## src/rtl/arya_pkg.sv

```systemverilog
// rtl/arya_pkg.sv - shared types and constants for the arya memory sequencer
package arya_pkg;

    localparam int ADDR_W = 10;
    localparam int DATA_W = 64;
    localparam int RUN_W  = 16;

    // Instruction memory occupies the low half, data memory the high half.
    localparam logic [ADDR_W-1:0] INST_MEM_START = 10'd0;
    localparam logic [ADDR_W-1:0] DATA_MEM_START = 10'd512;

    typedef enum logic [2:0] {
        ST_IDLE,
        ST_LOAD,
        ST_VERIFY,
        ST_VDRAIN,
        ST_RUN
    } seq_state_t;

endpackage

```

## src/rtl/arya_verify_chk.sv

```systemverilog
// rtl/arya_verify_chk.sv - readback compare pipeline with sticky first-error capture
module arya_verify_chk #(
    parameter int ADDR_W = 10,
    parameter int DATA_W = 64
) (
    input  logic              clk,
    input  logic              reset,
    input  logic              clear,
    input  logic              capture,
    input  logic [DATA_W-1:0] host_data,
    input  logic [ADDR_W-1:0] addr,
    input  logic [DATA_W-1:0] mem_rdata,
    output logic              verify_err,
    output logic [ADDR_W-1:0] err_addr,
    output logic              err_now
);

    logic [DATA_W-1:0] exp_q;
    logic              chk_v;
    logic [ADDR_W-1:0] chk_a;

    // mem_rdata arrives one cycle after the address, aligned with exp_q.
    assign err_now = chk_v && (mem_rdata != exp_q);

    always_ff @(posedge clk or negedge reset) begin
        if (!reset) begin
            exp_q      <= '0;
            chk_v      <= 1'b0;
            chk_a      <= '0;
            verify_err <= 1'b0;
            err_addr   <= '0;
        end else if (clear) begin
            chk_v      <= 1'b0;
            verify_err <= 1'b0;
            err_addr   <= '0;
        end else begin
            chk_v <= capture;
            if (capture) begin
                exp_q <= host_data;
                chk_a <= addr;
            end
            if (err_now && !verify_err) begin
                verify_err <= 1'b1;
                err_addr   <= chk_a;
            end
        end
    end

endmodule

```

## src/rtl/arya_mem_sequencer.sv

```systemverilog
// rtl/arya_mem_sequencer.sv - load/verify/run sequencer for the arya core's shared memory port A
module arya_mem_sequencer
    import arya_pkg::*;
#(
    parameter int ADDR_W = arya_pkg::ADDR_W,
    parameter int DATA_W = arya_pkg::DATA_W,
    parameter int RUN_W  = arya_pkg::RUN_W
) (
    input  logic              clk,
    input  logic              reset,
    input  logic              start,
    input  logic [ADDR_W-1:0] base_addr,
    input  logic [ADDR_W-1:0] len_m1,
    input  logic              verify_req,
    input  logic [RUN_W-1:0]  run_cycles,
    input  logic              halt,
    input  logic              host_valid,
    input  logic [DATA_W-1:0] host_data,
    output logic              host_ready,
    output logic [ADDR_W-1:0] mem_addr,
    output logic [DATA_W-1:0] mem_wdata,
    output logic              setup_mem,
    output logic              verify_mem,
    input  logic [DATA_W-1:0] mem_rdata,
    output logic              core_en,
    output logic              busy,
    output logic              done,
    output logic              verify_err,
    output logic [ADDR_W-1:0] err_addr
);

    localparam logic [ADDR_W-1:0] IDX_ONE = 1;
    localparam logic [RUN_W-1:0]  RUN_ONE = 1;

    seq_state_t        state;
    logic [ADDR_W-1:0] base_q;
    logic [ADDR_W-1:0] len_q;
    logic              verify_q;
    logic [RUN_W-1:0]  run_q;
    logic [ADDR_W-1:0] idx;
    logic [RUN_W-1:0]  run_cnt;

    logic hs;
    logic load_hs;
    logic verify_hs;
    logic last_beat;
    logic run_last;
    logic err_now;
    logic chk_clear;

    assign hs        = host_valid & host_ready;
    assign load_hs   = hs & (state == ST_LOAD);
    assign verify_hs = hs & (state == ST_VERIFY);
    assign last_beat = (idx == len_q);
    assign run_last  = (run_q != '0) && (run_cnt == run_q - RUN_ONE);
    assign chk_clear = (state == ST_IDLE) & start;

    // Address holds between handshakes so a stalled readback stays aligned.
    assign mem_addr  = (state == ST_LOAD || state == ST_VERIFY) ? base_q + idx : '0;
    assign setup_mem = load_hs;
    assign mem_wdata = load_hs ? host_data : '0;

    always_ff @(posedge clk or negedge reset) begin
        if (!reset) begin
            state      <= ST_IDLE;
            base_q     <= '0;
            len_q      <= '0;
            verify_q   <= 1'b0;
            run_q      <= '0;
            idx        <= '0;
            run_cnt    <= '0;
            host_ready <= 1'b0;
            verify_mem <= 1'b0;
            core_en    <= 1'b0;
            busy       <= 1'b0;
            done       <= 1'b0;
        end else begin
            done <= 1'b0;
            case (state)
                ST_IDLE: begin
                    if (start) begin
                        base_q     <= base_addr;
                        len_q      <= len_m1;
                        verify_q   <= verify_req;
                        run_q      <= run_cycles;
                        idx        <= '0;
                        run_cnt    <= '0;
                        host_ready <= 1'b1;
                        busy       <= 1'b1;
                        state      <= ST_LOAD;
                    end
                end
                ST_LOAD: begin
                    if (load_hs) begin
                        if (last_beat) begin
                            idx <= '0;
                            if (verify_q) begin
                                verify_mem <= 1'b1;
                                state      <= ST_VERIFY;
                            end else begin
                                host_ready <= 1'b0;
                                core_en    <= 1'b1;
                                run_cnt    <= '0;
                                state      <= ST_RUN;
                            end
                        end else begin
                            idx <= idx + IDX_ONE;
                        end
                    end
                end
                ST_VERIFY: begin
                    if (verify_hs) begin
                        if (last_beat) begin
                            idx        <= '0;
                            host_ready <= 1'b0;
                            state      <= ST_VDRAIN;
                        end else begin
                            idx <= idx + IDX_ONE;
                        end
                    end
                end
                ST_VDRAIN: begin
                    verify_mem <= 1'b0;
                    if (verify_err || err_now) begin
                        busy  <= 1'b0;
                        done  <= 1'b1;
                        state <= ST_IDLE;
                    end else begin
                        core_en <= 1'b1;
                        run_cnt <= '0;
                        state   <= ST_RUN;
                    end
                end
                ST_RUN: begin
                    run_cnt <= run_cnt + RUN_ONE;
                    if (halt || run_last) begin
                        core_en <= 1'b0;
                        busy    <= 1'b0;
                        done    <= 1'b1;
                        state   <= ST_IDLE;
                    end
                end
                default: begin
                    host_ready <= 1'b0;
                    verify_mem <= 1'b0;
                    core_en    <= 1'b0;
                    busy       <= 1'b0;
                    state      <= ST_IDLE;
                end
            endcase
        end
    end

    arya_verify_chk #(
        .ADDR_W (ADDR_W),
        .DATA_W (DATA_W)
    ) u_verify_chk (
        .clk        (clk),
        .reset      (reset),
        .clear      (chk_clear),
        .capture    (verify_hs),
        .host_data  (host_data),
        .addr       (mem_addr),
        .mem_rdata  (mem_rdata),
        .verify_err (verify_err),
        .err_addr   (err_addr),
        .err_now    (err_now)
    );

endmodule

```

## config.mk

```make
export PLATFORM = ihp-sg13g2
export DESIGN_NAME = arya_mem_sequencer
export DESIGN_NICKNAME = d
export VERILOG_FILES = /design/src/rtl/arya_pkg.sv /design/src/rtl/arya_verify_chk.sv /design/src/rtl/arya_mem_sequencer.sv
export SDC_FILE = /design/constraint.sdc
export NUM_CORES = 1
export LEC_CHECK = 0
export BUFFER_PORTS_ARGS = -buffer_cell sg13g2_buf_2
export CORE_MARGIN = 25
export CORE_UTILIZATION = 33
export CTS_CLUSTER_SIZE = 4
export DETAILED_ROUTE_END_ITERATION = 12
export GPL_ROUTABILITY_DRIVEN = 0
export SYNTH_ARGS = -nofsm -noshare
export SYNTH_HDL_FRONTEND = slang
export SYNTH_SLANG_ARGS = --single-unit
```

## constraint.sdc

```tcl
create_clock -name clk -period 1.42 [get_ports clk]
set_input_delay 0.142 -clock clk [delete_from_list [all_inputs] [get_ports clk]]
set_output_delay 0.142 -clock clk [all_outputs]
set_load 0.03 [all_outputs]
```

* Yosys cells after proc, flatten, opt, wreduce, memory -nomap -nowiden
Cells that the tools add are included.
** Word-level totals
- Bits in registers :: 157
- Input port bits :: 170
- Output and inout bits :: 91
- Word-level logic and storage cells :: 121
** Operators by class
- Add/subtract/negate cells :: 4
- Equality and inequality tests :: 17
- Muxes and demuxes :: 49
- Bitwise logic cells :: 9
- Reductions and logical operators :: 25
** Operator list (count)
- 16-bit 2-to-1 mux :: 5
- 10-bit 2-to-1 mux :: 7
- 64-bit 2-to-1 mux :: 1
- 64-bit != test :: 1
- 16-bit case mux with 4 select lines :: 1
- 10-bit case mux with 3 select lines :: 1
- 3-bit 2-to-1 mux :: 8
- 1-bit 2-to-1 mux :: 20
- 2-bit != test (second input constant) :: 9
- 6-bit AND reduction :: 3
- 16-bit by 1-bit adder with 16-bit output (second input constant) :: 1
- 16-bit equality test :: 1
- 16-bit nonzero test :: 1
- 16-bit by 1-bit subtractor with 16-bit output (second input constant) :: 1
- 3-bit case mux with 5 select lines :: 1
- 1-bit case mux with 4 select lines :: 3
- 4-bit AND reduction :: 3
- 10-bit by 1-bit adder with 10-bit output (second input constant) :: 1
- 10-bit adder :: 1
- 10-bit equality test :: 1
- 7-bit AND reduction :: 1
- 3-bit by 2-bit equality test with 1-bit output (second input constant) :: 2
- 2-bit OR reduction :: 3
- 1-bit NOT :: 5
- other kinds (14) :: 23

* Depth between registers and ports, before layout
Gate-level depths: netlist (run 1).
- Depth after elaboration :: 6
- Depth in mapped cells :: 11
- Gate-level depth less buffers :: 8

* Hierarchy
A second synthesis (run 1) with hierarchy kept.
** Second synthesis, totals
- Cell total of the unflattened synthesis :: 829
- Area total of the unflattened synthesis :: 15536.5 um^2
** Modules (own cells, without submodules)
- arya_mem_sequencer :: times used 1, cells an instance 538, area an instance 8306.1 um^2, sequential area each 3478.2 um^2
- arya_verify_chk :: times used 1, cells an instance 291, area an instance 7230.4 um^2, sequential area each 4213.0 um^2

* Worst setup path after synthesis (run 1)
OpenSTA, ideal clock, no wires.
- Kind :: reg-to-output
- From :: register idx[2]
- To :: output port mem_addr[9]
- Arrival :: 1.484 ns
- Data required time :: 1.278 ns
- Path slack :: -0.206 ns
- Stages on the path, launching flop included :: 12
- Buffers on the path :: 3
- Cell sequence :: dfrbpq_1 buf_2 and2_1 buf_1 a21oi_1 o21ai_1 a221oi_1 buf_1 nor4_1 nor3_2 or3_1 nand4_1
** On the way
- Word-level cells in the longest chain between the ends :: 2
** Ends and longest elaborated chain
- start: declaration :: RTL line arya_mem_sequencer.sv:40 : logic [ADDR_W-1:0] idx;
- start signal: assignment :: RTL line arya_mem_sequencer.sv:107 : idx <= idx + IDX_ONE;
- start signal: assignment :: RTL line arya_mem_sequencer.sv:118 : idx <= idx + IDX_ONE;
- 10-bit adder :: RTL line arya_mem_sequencer.sv:59 : assign mem_addr = (state == ST_LOAD || state == ST_VERIFY) ? base_q + idx : '0;
- 10-bit 2-to-1 mux :: RTL line arya_mem_sequencer.sv:59
- end: declaration :: RTL line arya_mem_sequencer.sv:20 : output logic [ADDR_W-1:0] mem_addr,
No other way between the ends.

* Final worst setup path (run 1)
- From :: register idx[1]
- To :: output port mem_addr[8]
Same word-level chain as after synthesis.

==> results of run 1 <==
-- logic make-up (layout without fill, tap and decap cells) --
family / count (synthesis) / count (layout) / share of synthesized area (%)
compound gates: 104 / 104 / 6.155
xor+xnor: 102 / 102 / 9.167
simple gates: 307 / 307 / 17.59
buf+inv: 89 / 731 / 4.976
mux: 129 / 129 / 14.49
flops: 157 / 157 / 47.62
-- registers in the layout, summed over array words and instances (netlist names), 3 cells and up --
name,count
base_q,10
state,3
u_verify_chk.chk_a,10
u_verify_chk.err_addr,10
run_cnt,16
u_verify_chk.exp_q,64
len_q,10
run_q,16
idx,10
-- cell usage in the layout, fill, tap and decap left out, types with 9 or more instances in the layout --
master                synthesis  final
sg13g2_or3_1                 10     10
sg13g2_nand4_1               26     26
sg13g2_dfrbpq_1             157    143
sg13g2_and2_2                 0     34
sg13g2_nor2_1                43     28
sg13g2_a21oi_1               30     27
sg13g2_nor2_2                 1     16
sg13g2_and2_1                86     52
sg13g2_buf_2                  8    222
sg13g2_xnor2_1               93     93
sg13g2_xor2_1                 9      9
sg13g2_buf_16                 0     31
sg13g2_nand3_1               21     21
sg13g2_dlygate4sd3_1          0    101
sg13g2_buf_8                  8    120
sg13g2_buf_1                 45    227
sg13g2_nor3_1                21     19
sg13g2_o21ai_1               61     61
sg13g2_inv_1                 21     22
sg13g2_nand2_1               47     44
sg13g2_mux2_1               129    128
sg13g2_dfrbpq_2               0     14
-- repair_timing --
action / CTS / global route
pin swaps: 67 / 37
endpoints found under the hold margin: 101 / 0
gates resized for setup: 191 / 96
setup endpoints to repair: 111 / 180
hold buffers: 101 / 0
setup buffers: 45 / 20
-- stage by stage --
step	TNS [ns]	cells
2_1_floorplan	-0.2356	888
5_1_grt	-30.04	1530
6_report	-16.32	1530
4_1_cts	-15.91	1523
3_3_place_gp	-12.88	1325
3_5_place_dp	-12.68	1326
-- Yosys cell counts, types with 4 or more instances --
cell	number	area share, %
sg13g2_buf_1	45	2.0
sg13g2_nand3_1	21	1.2
sg13g2_nor3_1	21	1.2
sg13g2_xnor2_1	93	8.4
sg13g2_and2_1	86	4.8
sg13g2_mux2_1	129	14
sg13g2_a221oi_1	4	0.36
sg13g2_buf_4	6	0.54
sg13g2_o21ai_1	61	3.4
sg13g2_and4_1	4	0.36
sg13g2_buf_2	8	0.45
sg13g2_buf_8	8	1.2
sg13g2_nor3_2	5	0.51
sg13g2_xor2_1	9	0.81
sg13g2_nor4_1	12	0.81
sg13g2_nor2b_1	7	0.39
sg13g2_nor2_1	43	1.9
sg13g2_and3_1	5	0.39
sg13g2_inv_1	21	0.71
sg13g2_nand2b_1	7	0.39
sg13g2_nand2_1	47	2.1
sg13g2_a21oi_1	30	1.7
sg13g2_or3_1	10	0.79
sg13g2_nand4_1	26	1.8
sg13g2_or2_1	5	0.28
sg13g2_a21o_1	5	0.39
sg13g2_dfrbpq_1	157	48
-- power groups by stage --
stage          Clock [mW]  Sequential [mW]  Combinational, mW
5_1_grt              5.18             7.79               7.21
6_report             4.89             7.70               6.72
2_1_floorplan           0             7.69               2.98
4_1_cts              4.94             7.71               6.04
3_5_place_dp            0             7.75               4.67
3_3_place_gp            0             7.74               4.59
-- cell type report --
cell class | instances | area [um2] | share of cell area (%)
timing repair buffer | 657 | 8123 | 32.04
sequential | 157 | 7717 | 30.43
multi-input combinational | 642 | 7871 | 31.04
clock buffer | 50 | 1511 | 5.961
inverter | 21 | 117.9 | 0.4651
clock inverter | 3 | 16.33 | 0.06440
-- path summary, 6_finish.rpt --
kind / start / to / slack, ns / cells past startpoint
max: idx[1]$_DFFE_PN0P_ / mem_addr[8] / -0.48 / 12
min reg2reg: u_verify_chk.chk_a[8]$_DFFE_PN0P_ / u_verify_chk.chk_a[8]$_DFFE_PN0P_ / 0.29 / 2
max reg2reg: u_verify_chk.exp_q[10]$_DFFE_PN0P_ / run_cnt[12]$_DFFE_PN0P_ / -0.30 / 11
min in group asynchronous: reset / u_verify_chk.exp_q[61]$_DFFE_PN0P_ / 0.09 / 1
min: halt / done$_DFF_PN0_ / 0.02 / 3
max in group asynchronous: reset / u_verify_chk.exp_q[17]$_DFFE_PN0P_ / 0.84 / 4
-- per-layer routing --
layer | track usage, % | wire length [um]
Metal4 | 0.2708 | 1496
Metal3 | 13.40 | 21130
Metal2 | 19.61 | 24890
Metal5 | 0 | 48
-- worst register-to-register path: cells and delay by family (launching register included) --
family,cells,stage delay [ns]
buffers and inverters,3,0.36
AOI/OAI and AO/OA,3,0.27
and+or+nand+nor,4,0.63
DFF,1,0.22
xor gates and xnor gates,1,0.12
==> metrics.md, run 1 <==
| Metric | Value |
|---|---|
| Run status | `finished with violations` |
| Violations in the final reports | `max-fanout violations, negative setup slack` |
| Post-detailed-route via-to-cell ratio | `5.708` |
| Sum of overflow across all layers after global routing | `0` |
| Pins over their fanout limit | `1` |
| Fmax | `525.8 MHz` |
| Count of different cell masters after synthesis | `35` |
| Pwr/cell area | `761.6 nW/um2` |
| Core Rows | `58` |
| Fraction of power consumed by the clock network | `25.3%` |
| Switching share of total power | `25.42%` |
| DR pass1 iterations | `4` |
| Die Outline Area | `73570 um2` |
| Total of endpoints with negative setup slack in the final report | `104` |
| Type of the most critical hold path | `in2reg` |
| Maximum ir drop on the vdd rail | `24080 uV` |
| Core area | `48300 um2` |
| Drt first-iter violations | `465` |
| Clock tree from TritonCTS | `built` |
| Diodes inserted | `0` |
| Number of buffers and inverters on the critical path | `4` |
| Power share of the sequential group | `39.9%` |
| Fraction of layout cells with a size suffix above 1 | `30.52%` |
| Count of H-tree levels built during CTS | `5` |
| Per-instance average area after synthesis | `18.19 um2` |
| Primary flip-flop cell chosen by synthesis mapping | `sg13g2_dfrbpq_1` |
| Type of the setup path with the least slack | `reg2out` |
| Crit path arrival time | `1.76 ns` |
| Die height | `271.2 um` |
| Via count of the first global-routing pass | `9139` |
| Clock-pin slew reported for the worst setup and hold paths after clock tree synthesis | `0.03 ns` |
| Max clock buf depth | `3` |
| Gate family responsible for the most delay along the worst path | `simple AND/OR/NAND/NOR gates` |
| Required @ worst endpoint | `1.28 ns` |
| Clock skew after layout | `0.004705 ns` |
| Crit-path max FO | `4` |
| Number of buffers inserted during clock tree synthesis | `49` |
| Switching power of the nets | `4.909 mW` |
| Fill cell total of the finished layout | `2540` |
| Number of synthesized register bits | `157` |
| Critical-path top delay cell | `sg13g2_dfrbpq_2` |
| Synth Net Count | `1058` |
| Instance count of the mapped netlist | `888` |
| Worst-margin pin slew | `0.3664 ns` |
| Share of the yosys chip area belonging to registers | `47.62%` |
| Setup repair after global routing missed its margin | `yes` |
| Post-Syn Area | `16150 um2` |
| Latest clock arrival within the worst-skew pair | `0.37 ns` |
| Cell type with the highest occurrence count on the critical path | `sg13g2_buf_2` |
| Max-capacitance violation count | `0` |
| IO buf count | `260` |
| Total Routed Length | `47570 um` |
| Ordered cell list for the critical path | `a22oi_1 -> or2_1 -> o21ai_1 -> a221oi_1 -> buf_2 -> nor4_2 -> nor3_2 -> buf_1 -> buf_2 -> xnor2_1 -> nor2_2 -> buf_8` |
| Final critical-path share of the clock period | `133.9%` |
| Top-level I/O count | `261` |
| Pin count of the biggest net entering global routing | `17` |
| Horizontal extent of the die | `271.2 um` |
| Remaining antenna violation count after routing | `0` |
| Total number of vias | `8734` |
| Hpwl dp | `32660 um` |
| Antenna violations before repair | `0` |
| Element type at the critical path start | `flop` |
| Post-layout minimum cycle time | `1.902 ns` |
| Hold Vio Cnt, Final | `0` |
| Area growth from synthesis to layout | `56.99%` |
| Lkg Pwr | `1709 nW` |
| Largest stage delay on the critical path | `0.20 ns` |
| Endpoint kind of the worst setup timing path | `output port` |
| Relative slew margins | `85.39%` |
| Hold_ws | `0.02093 ns` |
| Final core utilization | `52.49%` |
| Pint | `14.40 mW` |
| Total number of tap cells | `0` |
| Yosys warns | `1` |
| # clock sinks | `157` |
| Total non-filler cell area in the finished layout | `25360 um2` |
| Average detailed-routed wire length per instance | `31.09 um` |
| Final routed DRC violation total | `0` |
| Relative contribution of combinational cells to total power | `34.8%` |
| First-pass GRT wire length | `67760 um` |
| Cell area after placement | `19870 um2` |
| Number of max-slew violations in the final report | `0` |
| Clock root cell | `sg13g2_buf_8` |
| All-layer global routing usage | `8.160%` |
| Starting density of the core | `33.44%` |
| Final net count | `1698` |
| Total power draw | `19.31 mW` |
| Final Worst Setup Slack | `-0.4817 ns` |
| Placement Setup Slack | `-0.4480 ns` |
No activity file was read; power rests on OpenSTA's default activity.
==> run 2, diff against run 1 <==
RECOVER_POWER = 25   (was not set)
==> run 2 against run 1 <==
The run still ends with max-fanout violations, negative setup slack unresolved. Non-clock buffer count stayed put. Utilization is 0.12 points lower. Cell area is 0.23% lower. Worst hold slack hardly changed. Maximum frequency hardly changed. Routed wire length hardly changed. Worst setup slack worse by 0.0016 ns. Via count is 0.24% lower. Cell count stayed put. Register-to-register slack hardly changed.
==> metrics.md, run 2 (synthesized netlist as in run 1, its figures left out) <==
| Metric | Value |
|---|---|
| Clock skew after layout | `0.005181 ns (+0.0004768 ns)` |
| Latest clock arrival within the worst-skew pair | `0.37 ns (about the same)` |
| Cell type with the highest occurrence count on the critical path | `sg13g2_buf_2` |
| Relative slew margins | `85.39% (unchanged)` |
| Cell total after placement | `1326 (unchanged)` |
| Total of endpoints with negative setup slack in the final report | `103 (-0.96%)` |
| Clock root cell | `sg13g2_buf_8` |
| Clock tree from TritonCTS | `built` |
| Maximum ir drop on the vdd rail | `24060 uV (about the same)` |
| Lkg Pwr | `1710 nW (about the same)` |
| Count of H-tree levels built during CTS | `5 (unchanged)` |
| Clock-pin slew reported for the worst setup and hold paths after clock tree synthesis | `0.03 ns (about the same)` |
| Largest reg by FF count | `u_verify_chk.exp_q` |
| Crit-path max FO | `4 (unchanged)` |
| Total Routed Length | `47530 um (about the same)` |
| IO buf count | `260 (unchanged)` |
| All-layer global routing usage | `8.160% (unchanged)` |
| Drt first-iter violations | `481 (+3.4%)` |
| Number of buffers and inverters on the critical path | `4 (unchanged)` |
| Hold Vio Cnt, Final | `0 (unchanged)` |
| Starting density of the core | `33.44% (unchanged)` |
| Die Outline Area | `73570 um2 (unchanged)` |
| Hpwl dp | `32660 um (unchanged)` |
| Max clock buf depth | `3 (unchanged)` |
| Number of max-slew violations in the final report | `0 (unchanged)` |
| Crit path arrival time | `1.76 ns (about the same)` |
| Highest-count cells in the layout ignoring fill and taps | `235 x sg13g2_buf_1, 217 x sg13g2_buf_2, 143 x sg13g2_dfrbpq_1, 128 x sg13g2_mux2_1, 117 x sg13g2_buf_8` |
| Run status | `finished with violations` |
| Type of the most critical hold path | `in2reg` |
| Gate family responsible for the most delay along the worst path | `simple AND/OR/NAND/NOR gates` |
| Setup Total Neg Slack | `-16.37 ns (-0.04960 ns)` |
| Largest stage delay on the critical path | `0.20 ns (about the same)` |
| Fill cell total of the finished layout | `2549 (+0.35%)` |
| Most common cell after layout, fill and taps aside | `sg13g2_buf_1` |
| Number of buffers inserted during clock tree synthesis | `49 (unchanged)` |
| Pins over their fanout limit | `1 (unchanged)` |
| Endpoint kind of the worst setup timing path | `output port` |
| Remaining antenna violation count after routing | `0 (unchanged)` |
| Total non-filler cell area in the finished layout | `25300 um2 (-0.23%)` |
| Post-detailed-route via-to-cell ratio | `5.695 (-0.24%)` |
| Final core utilization | `52.37% (-0.12 points)` |
| Core area | `48300 um2 (unchanged)` |
| Hold_ws | `0.02063 ns (-0.0003000 ns)` |
| Largest registers | `u_verify_chk.exp_q (64), run_cnt (16), run_q (16)` |
| Core Rows | `58 (unchanged)` |
| Final Worst Setup Slack | `-0.4834 ns (-0.001631 ns)` |
| Post-layout minimum cycle time | `1.903 ns (+0.001631 ns)` |
| Average detailed-routed wire length per instance | `31.06 um (about the same)` |
| Pwr/cell area | `762.7 nW/um2 (+0.15%)` |
| First-pass GRT wire length | `67760 um (unchanged)` |
| Flip-flop count of the largest register after layout | `64 (unchanged)` |
| Required @ worst endpoint | `1.28 ns (about the same)` |
| Area growth from synthesis to layout | `56.63%` |
| Pin count of the biggest net entering global routing | `17 (unchanged)` |
| Diodes inserted | `0 (unchanged)` |
| Via count of the first global-routing pass | `9139 (unchanged)` |
| Cell area after placement | `19870 um2 (unchanged)` |
| Horizontal extent of the die | `271.2 um (unchanged)` |
| Final critical-path share of the clock period | `134.0% (about the same)` |
| Total number of vias | `8713 (-0.24%)` |
| Fmax | `525.4 MHz (about the same)` |
| Total number of tap cells | `0 (unchanged)` |
| Setup repair after global routing missed its margin | `yes` |
| Element type at the critical path start | `flop` |
| Sum of overflow across all layers after global routing | `0 (unchanged)` |
| DR pass1 iterations | `5 (+1)` |
| Max-capacitance violation count | `0 (unchanged)` |
| Fraction of layout cells with a size suffix above 1 | `30.00% (-0.52 points)` |
| Top-level I/O count | `261 (unchanged)` |
| Antenna violations before repair | `0 (unchanged)` |
| Violations in the final reports | `max-fanout violations, negative setup slack` |
| Worst-margin pin slew | `0.3664 ns (+0.0000004768 ns)` |
| Critical-path top delay cell | `sg13g2_dfrbpq_2` |
| Final routed DRC violation total | `0 (unchanged)` |
| Ordered cell list for the critical path | `a22oi_1 -> or2_1 -> o21ai_1 -> a221oi_1 -> buf_2 -> nor4_2 -> nor3_2 -> buf_1 -> buf_2 -> xnor2_1 -> nor2_2 -> buf_8` |
| Type of the setup path with the least slack | `reg2out` |
| Die height | `271.2 um (unchanged)` |
| Number of standard cells in the final layout excluding fillers | `1530 (unchanged)` |
| # clock sinks | `157 (unchanged)` |
| Final net count | `1698 (unchanged)` |
## run 2: through the flow
step / worst slack, ns / power [mW]
CTS: -0.4900 / 18.69
global route: -0.6605 / 20.16
finish: -0.4834 / 19.30
floorplan: -0.1474 / 10.67
global placement: -0.4386 / 12.33
detailed placement: -0.4480 / 12.42
## run 2: routing by layer
metal | global-route usage (%) | vias to the layer above | wire length [um]
Metal1 | - | 4457 | -
Metal5 | 0 | - | 27
Metal4 | 0.2708 | 3 | 1571
Metal2 | 19.61 | 4026 | 24820
Metal3 | 13.40 | 227 | 21110
## run 2: layout make-up
| cell class | count | area [um2] | area share, % |
|---|---|---|---|
| Sequential cell | 157 | 7717 | 30.50 |
| Clock inverter | 3 | 16.33 | 0.06455 |
| Inverter | 21 | 117.9 | 0.4662 |
| Timing Repair Buffer | 657 | 8065 | 31.88 |
| Multi-Input combinational cell | 642 | 7871 | 31.11 |
| Clock buffer | 50 | 1511 | 5.974 |
## run 2: power by group
part           internal (mW)  switching [mW]
registers               7.29           0.417
logic                   3.75            2.95
clock network           3.35            1.53
total                   14.4            4.90
## run 2: path summary, 6_finish.rpt
kind                                                          from  depth (start not counted)  slack (ns)                                 end
worst max-delay path                            idx[1]$_DFFE_PN0P_                         12       -0.48                         mem_addr[8]
worst min-delay path                                          halt                          3        0.02                      done$_DFF_PN0_
worst max register to register  u_verify_chk.exp_q[10]$_DFFE_PN0P_                         11       -0.30             run_cnt[12]$_DFFE_PN0P_
worst min register to register   u_verify_chk.chk_a[8]$_DFFE_PN0P_                          2        0.29   u_verify_chk.chk_a[8]$_DFFE_PN0P_
max in group asynchronous                                    reset                          4        0.59  u_verify_chk.exp_q[17]$_DFFE_PN0P_
min in group asynchronous                                    reset                          1        0.17  u_verify_chk.exp_q[61]$_DFFE_PN0P_
## run 2: worst min-delay path, cell delays in order
cell            delay (ns)
sg13g2_buf_2          0.07
sg13g2_a21oi_2        0.05
sg13g2_o21ai_1        0.08
## run 2: timing repair
item	4_1_cts	5_1_grt
resized for setup	191	96
pin swaps	67	37
endpoints found under the setup margin	111	180
cloned	0	0
setup buffers	45	20
endpoints found under the hold margin	101	0
hold buffers	101	0
==> run 3, diff against run 2 <==
CORE_ASPECT_RATIO = 2   (was not set)
==> run 3 against run 2 <==
Critical path depth fell by 1. The flow still finishes with violations (max-fanout violations, negative setup slack). Maximum frequency up 4.2%. Largest cell class is now multi-input combinational cells. Highest routed layer is now Metal4. Worst setup slack better by 0.076 ns.
==> metrics.md, run 3 (synthesized netlist as in run 1, its figures left out) <==
| Metric | Value |
|---|---|
| Number of max-slew violations in the final report | `0 (unchanged)` |
| Count of H-tree levels built during CTS | `5 (unchanged)` |
| Core Rows | `82 (+41%)` |
| Relative slew margins | `79.46% (-5.9 points)` |
| Worst-margin pin slew | `0.5149 ns (+0.1485 ns)` |
| Maximum ir drop on the vdd rail | `12060 uV (-50%)` |
| Remaining antenna violation count after routing | `0 (unchanged)` |
| Total Routed Length | `42220 um (-11%)` |
| Core area | `48210 um2 (-0.20%)` |
| Depth of the worst register-to-register path | `11 (unchanged)` |
| Final routed DRC violation total | `0 (unchanged)` |
| Horizontal extent of the die | `206.4 um (-24%)` |
| Final net count | `1623 (-4.4%)` |
| Relative contribution of combinational cells to total power | `29.0% (-5.7 points)` |
| Setup Total Neg Slack | `-13.15 ns (+3.219 ns)` |
| Total number of vias | `8187 (-6.0%)` |
| Pin count of the biggest net entering global routing | `17 (unchanged)` |
| Average detailed-routed wire length per instance | `29.04 um (-6.5%)` |
| Clock skew after layout | `0.01323 ns (+0.008046 ns)` |
| Required @ worst endpoint | `1.28 ns (about the same)` |
| Run status | `finished with violations` |
| Via count of the first global-routing pass | `8138 (-11%)` |
| Wire length on Metal3 | `19300 um (-8.6%)` |
| Total power draw | `20.38 mW (+5.6%)` |
| Power share of the sequential group | `37.7% (-2.2 points)` |
| Clock tree from TritonCTS | `built` |
| Crit-path max FO | `5 (+1)` |
| Sum of overflow across all layers after global routing | `0 (unchanged)` |
| Highest-count cells in the layout ignoring fill and taps | `250 x sg13g2_buf_2, 237 x sg13g2_buf_1, 146 x sg13g2_dfrbpq_1, 128 x sg13g2_mux2_1, 93 x sg13g2_xnor2_1` |
| Number of cells on the worst hold path | `2 (-1)` |
| Starting density of the core | `33.51% (+0.068 points)` |
| Final critical-path share of the clock period | `128.7% (-5.4 points)` |
| Pwr/cell area | `853.3 nW/um2 (+12%)` |
| Largest reg by FF count | `u_verify_chk.exp_q` |
| Crit path arrival time | `1.68 ns (-0.08 ns)` |
| Length of routed wiring on Metal2 | `21630 um (-13%)` |
| Switching share of total power | `24.50% (-0.91 points)` |
| Top-level I/O count | `261 (unchanged)` |
| Setup repair after global routing missed its margin | `yes` |
| Fmax | `547.3 MHz (+4.2%)` |
| Most common cell after layout, fill and taps aside | `sg13g2_buf_2` |
| IO buf count | `260 (unchanged)` |
| Post-layout minimum cycle time | `1.827 ns (-0.07639 ns)` |
| Clock-pin slew reported for the worst setup and hold paths after clock tree synthesis | `0.02 ns (about the same)` |
| Post-detailed-route via-to-cell ratio | `5.631 (-1.1%)` |
| Total number of tap cells | `0 (unchanged)` |
| Drt first-iter violations | `438 (-8.9%)` |
| First-pass GRT wire length | `59850 um (-12%)` |
| Hold Vio Cnt, Final | `0 (unchanged)` |
| All-layer global routing usage | `7.165% (-0.99 points)` |
| Type of the most critical hold path | `in2reg` |
| Internal reg-to-reg setup slack | `-0.40 ns (-0.10 ns)` |
| Element type at the critical path start | `flop` |
| Multi-input gate area | `7833 um2 (-0.48%)` |
| Pint | `15.39 mW (+6.9%)` |
| Top Metal Used | `Metal4` |
| Violations in the final reports | `max-fanout violations, negative setup slack` |
| Flip-flop count of the largest register after layout | `64 (unchanged)` |
| Antenna violations before repair | `0 (unchanged)` |
| Endpoint kind of the worst setup timing path | `output port` |
| Area growth from synthesis to layout | `47.88%` |
| Fraction of power consumed by the clock network | `33.3% (+8.0 points)` |
| Reg2reg end | `run_cnt[13]$_DFFE_PN0P_` |
| Pins over their fanout limit | `1 (unchanged)` |
| Hold wc startpoint | `len_m1[7]` |
| Final core utilization | `49.55% (-2.8 points)` |
| Total of endpoints with negative setup slack in the final report | `44 (-57%)` |
| Worst-case hold path end point | `len_q[7]$_DFFE_PN0P_` |
| Fill cell total of the finished layout | `2662 (+4.4%)` |
| Clock root cell | `sg13g2_buf_16` |
| Max-capacitance violation count | `0 (unchanged)` |
| Flip-flop and latch area | `7711 um2 (about the same)` |
| Largest registers | `u_verify_chk.exp_q (64), run_cnt (16), run_q (16)` |
| Lkg Pwr | `1748 nW (+2.2%)` |
| Type of the setup path with the least slack | `reg2out` |
| Die Outline Area | `74910 um2 (+1.8%)` |
| Diodes inserted | `0 (unchanged)` |
| Fraction of layout cells with a size suffix above 1 | `29.85% (-0.15 points)` |
| DR WL Metal4 | `1291 um (-18%)` |
| Number of buffers inserted during clock tree synthesis | `49 (unchanged)` |
| Latest clock arrival within the worst-skew pair | `0.30 ns (-0.07 ns)` |
| Max clock buf depth | `3 (unchanged)` |
| # clock sinks | `157 (unchanged)` |
| Die height | `362.9 um (+34%)` |
| DR pass1 iterations | `4 (-1)` |
| Final Worst Setup Slack | `-0.4070 ns (+0.07639 ns)` |
| Critical R2R Launch | `u_verify_chk.exp_q[11]$_DFFE_PN0P_` |
| Switching power of the nets | `4.993 mW (+1.8%)` |
| Hpwl dp | `33760 um (+3.3%)` |
[run 3: final cells by class]
type                            count  area share [%]
Clock buffer                       49           9.306
Sequential cell                   157           32.28
Timing Repair Buffer              582           25.06
Inverter                           21          0.4862
Multi-Input combinational cell    642           32.79
Clock inverter                      3         0.06837
[run 3: worst max path at each step]
stage / from / to / slack [ns] / depth (start not counted)
detailed placement: mem_rdata[12] / run_cnt[12]$_DFFE_PN0P_ / -0.51 / 11
floorplan: idx[2]$_DFFE_PN0P_ / mem_addr[9] / -0.15 / 11
global route: u_verify_chk.exp_q[11]$_DFFE_PN0P_ / run_cnt[2]$_DFFE_PN0P_ / -0.56 / 11
CTS: u_verify_chk.exp_q[11]$_DFFE_PN0P_ / run_cnt[2]$_DFFE_PN0P_ / -0.42 / 11
finish: idx[1]$_DFFE_PN0P_ / mem_addr[7] / -0.41 / 11
global placement: mem_rdata[12] / run_cnt[13]$_DFFE_PN0P_ / -0.53 / 11
[run 3: critical path, stage by stage, from the launching register on]
cell             delay [ns]
sg13g2_dfrbpq_2        0.20
sg13g2_buf_2           0.08
sg13g2_a21oi_2         0.06
sg13g2_o21ai_1         0.08
sg13g2_buf_1           0.09
sg13g2_a221oi_1        0.15
sg13g2_buf_2           0.14
sg13g2_buf_8           0.08
sg13g2_o21ai_1         0.08
sg13g2_a21oi_2         0.11
sg13g2_mux2_2          0.22
sg13g2_buf_8           0.10
[run 3: power groups by stage]
stage	Combinational (mW)	Clock [mW]	Sequential (mW)
3_5_place_dp	4.85	0	7.73
6_report	5.91	6.78	7.69
2_1_floorplan	2.98	0	7.69
5_1_grt	6.40	7.08	7.78
3_3_place_gp	4.77	0	7.71
4_1_cts	5.37	6.86	7.70
[run 3: what timing repair did]
item	4_1_cts	5_1_grt
pin swaps	26	54
resized for setup	64	115
hold endpoints to repair	2	15
hold buffers	2	15
setup endpoints to repair	111	131
setup buffers	48	23
[run 3: per-stage QoR]
| step | setup slack (ns) | cells | hold slack [ns] | cell area (um2) |
|---|---|---|---|---|
| floorplan | -0.1474 | 888 | 0.2390 | 16210 |
| global placement | -0.5268 | 1342 | 0.2716 | 20010 |
| detailed placement | -0.5127 | 1342 | 0.2775 | 20010 |
| CTS | -0.4207 | 1440 | 0.0005584 | 22910 |
| global route | -0.5627 | 1454 | 0.0003772 | 23880 |
| finish | -0.4070 | 1454 | 0.04518 | 23880 |
[run 3: per-layer routing]
layer | track usage (%) | up-vias
Metal3 | 11.30 | 209
Metal5 | 0 | -
Metal1 | - | 4307
Metal2 | 17.57 | 3671
Metal4 | 0.4362 | 0
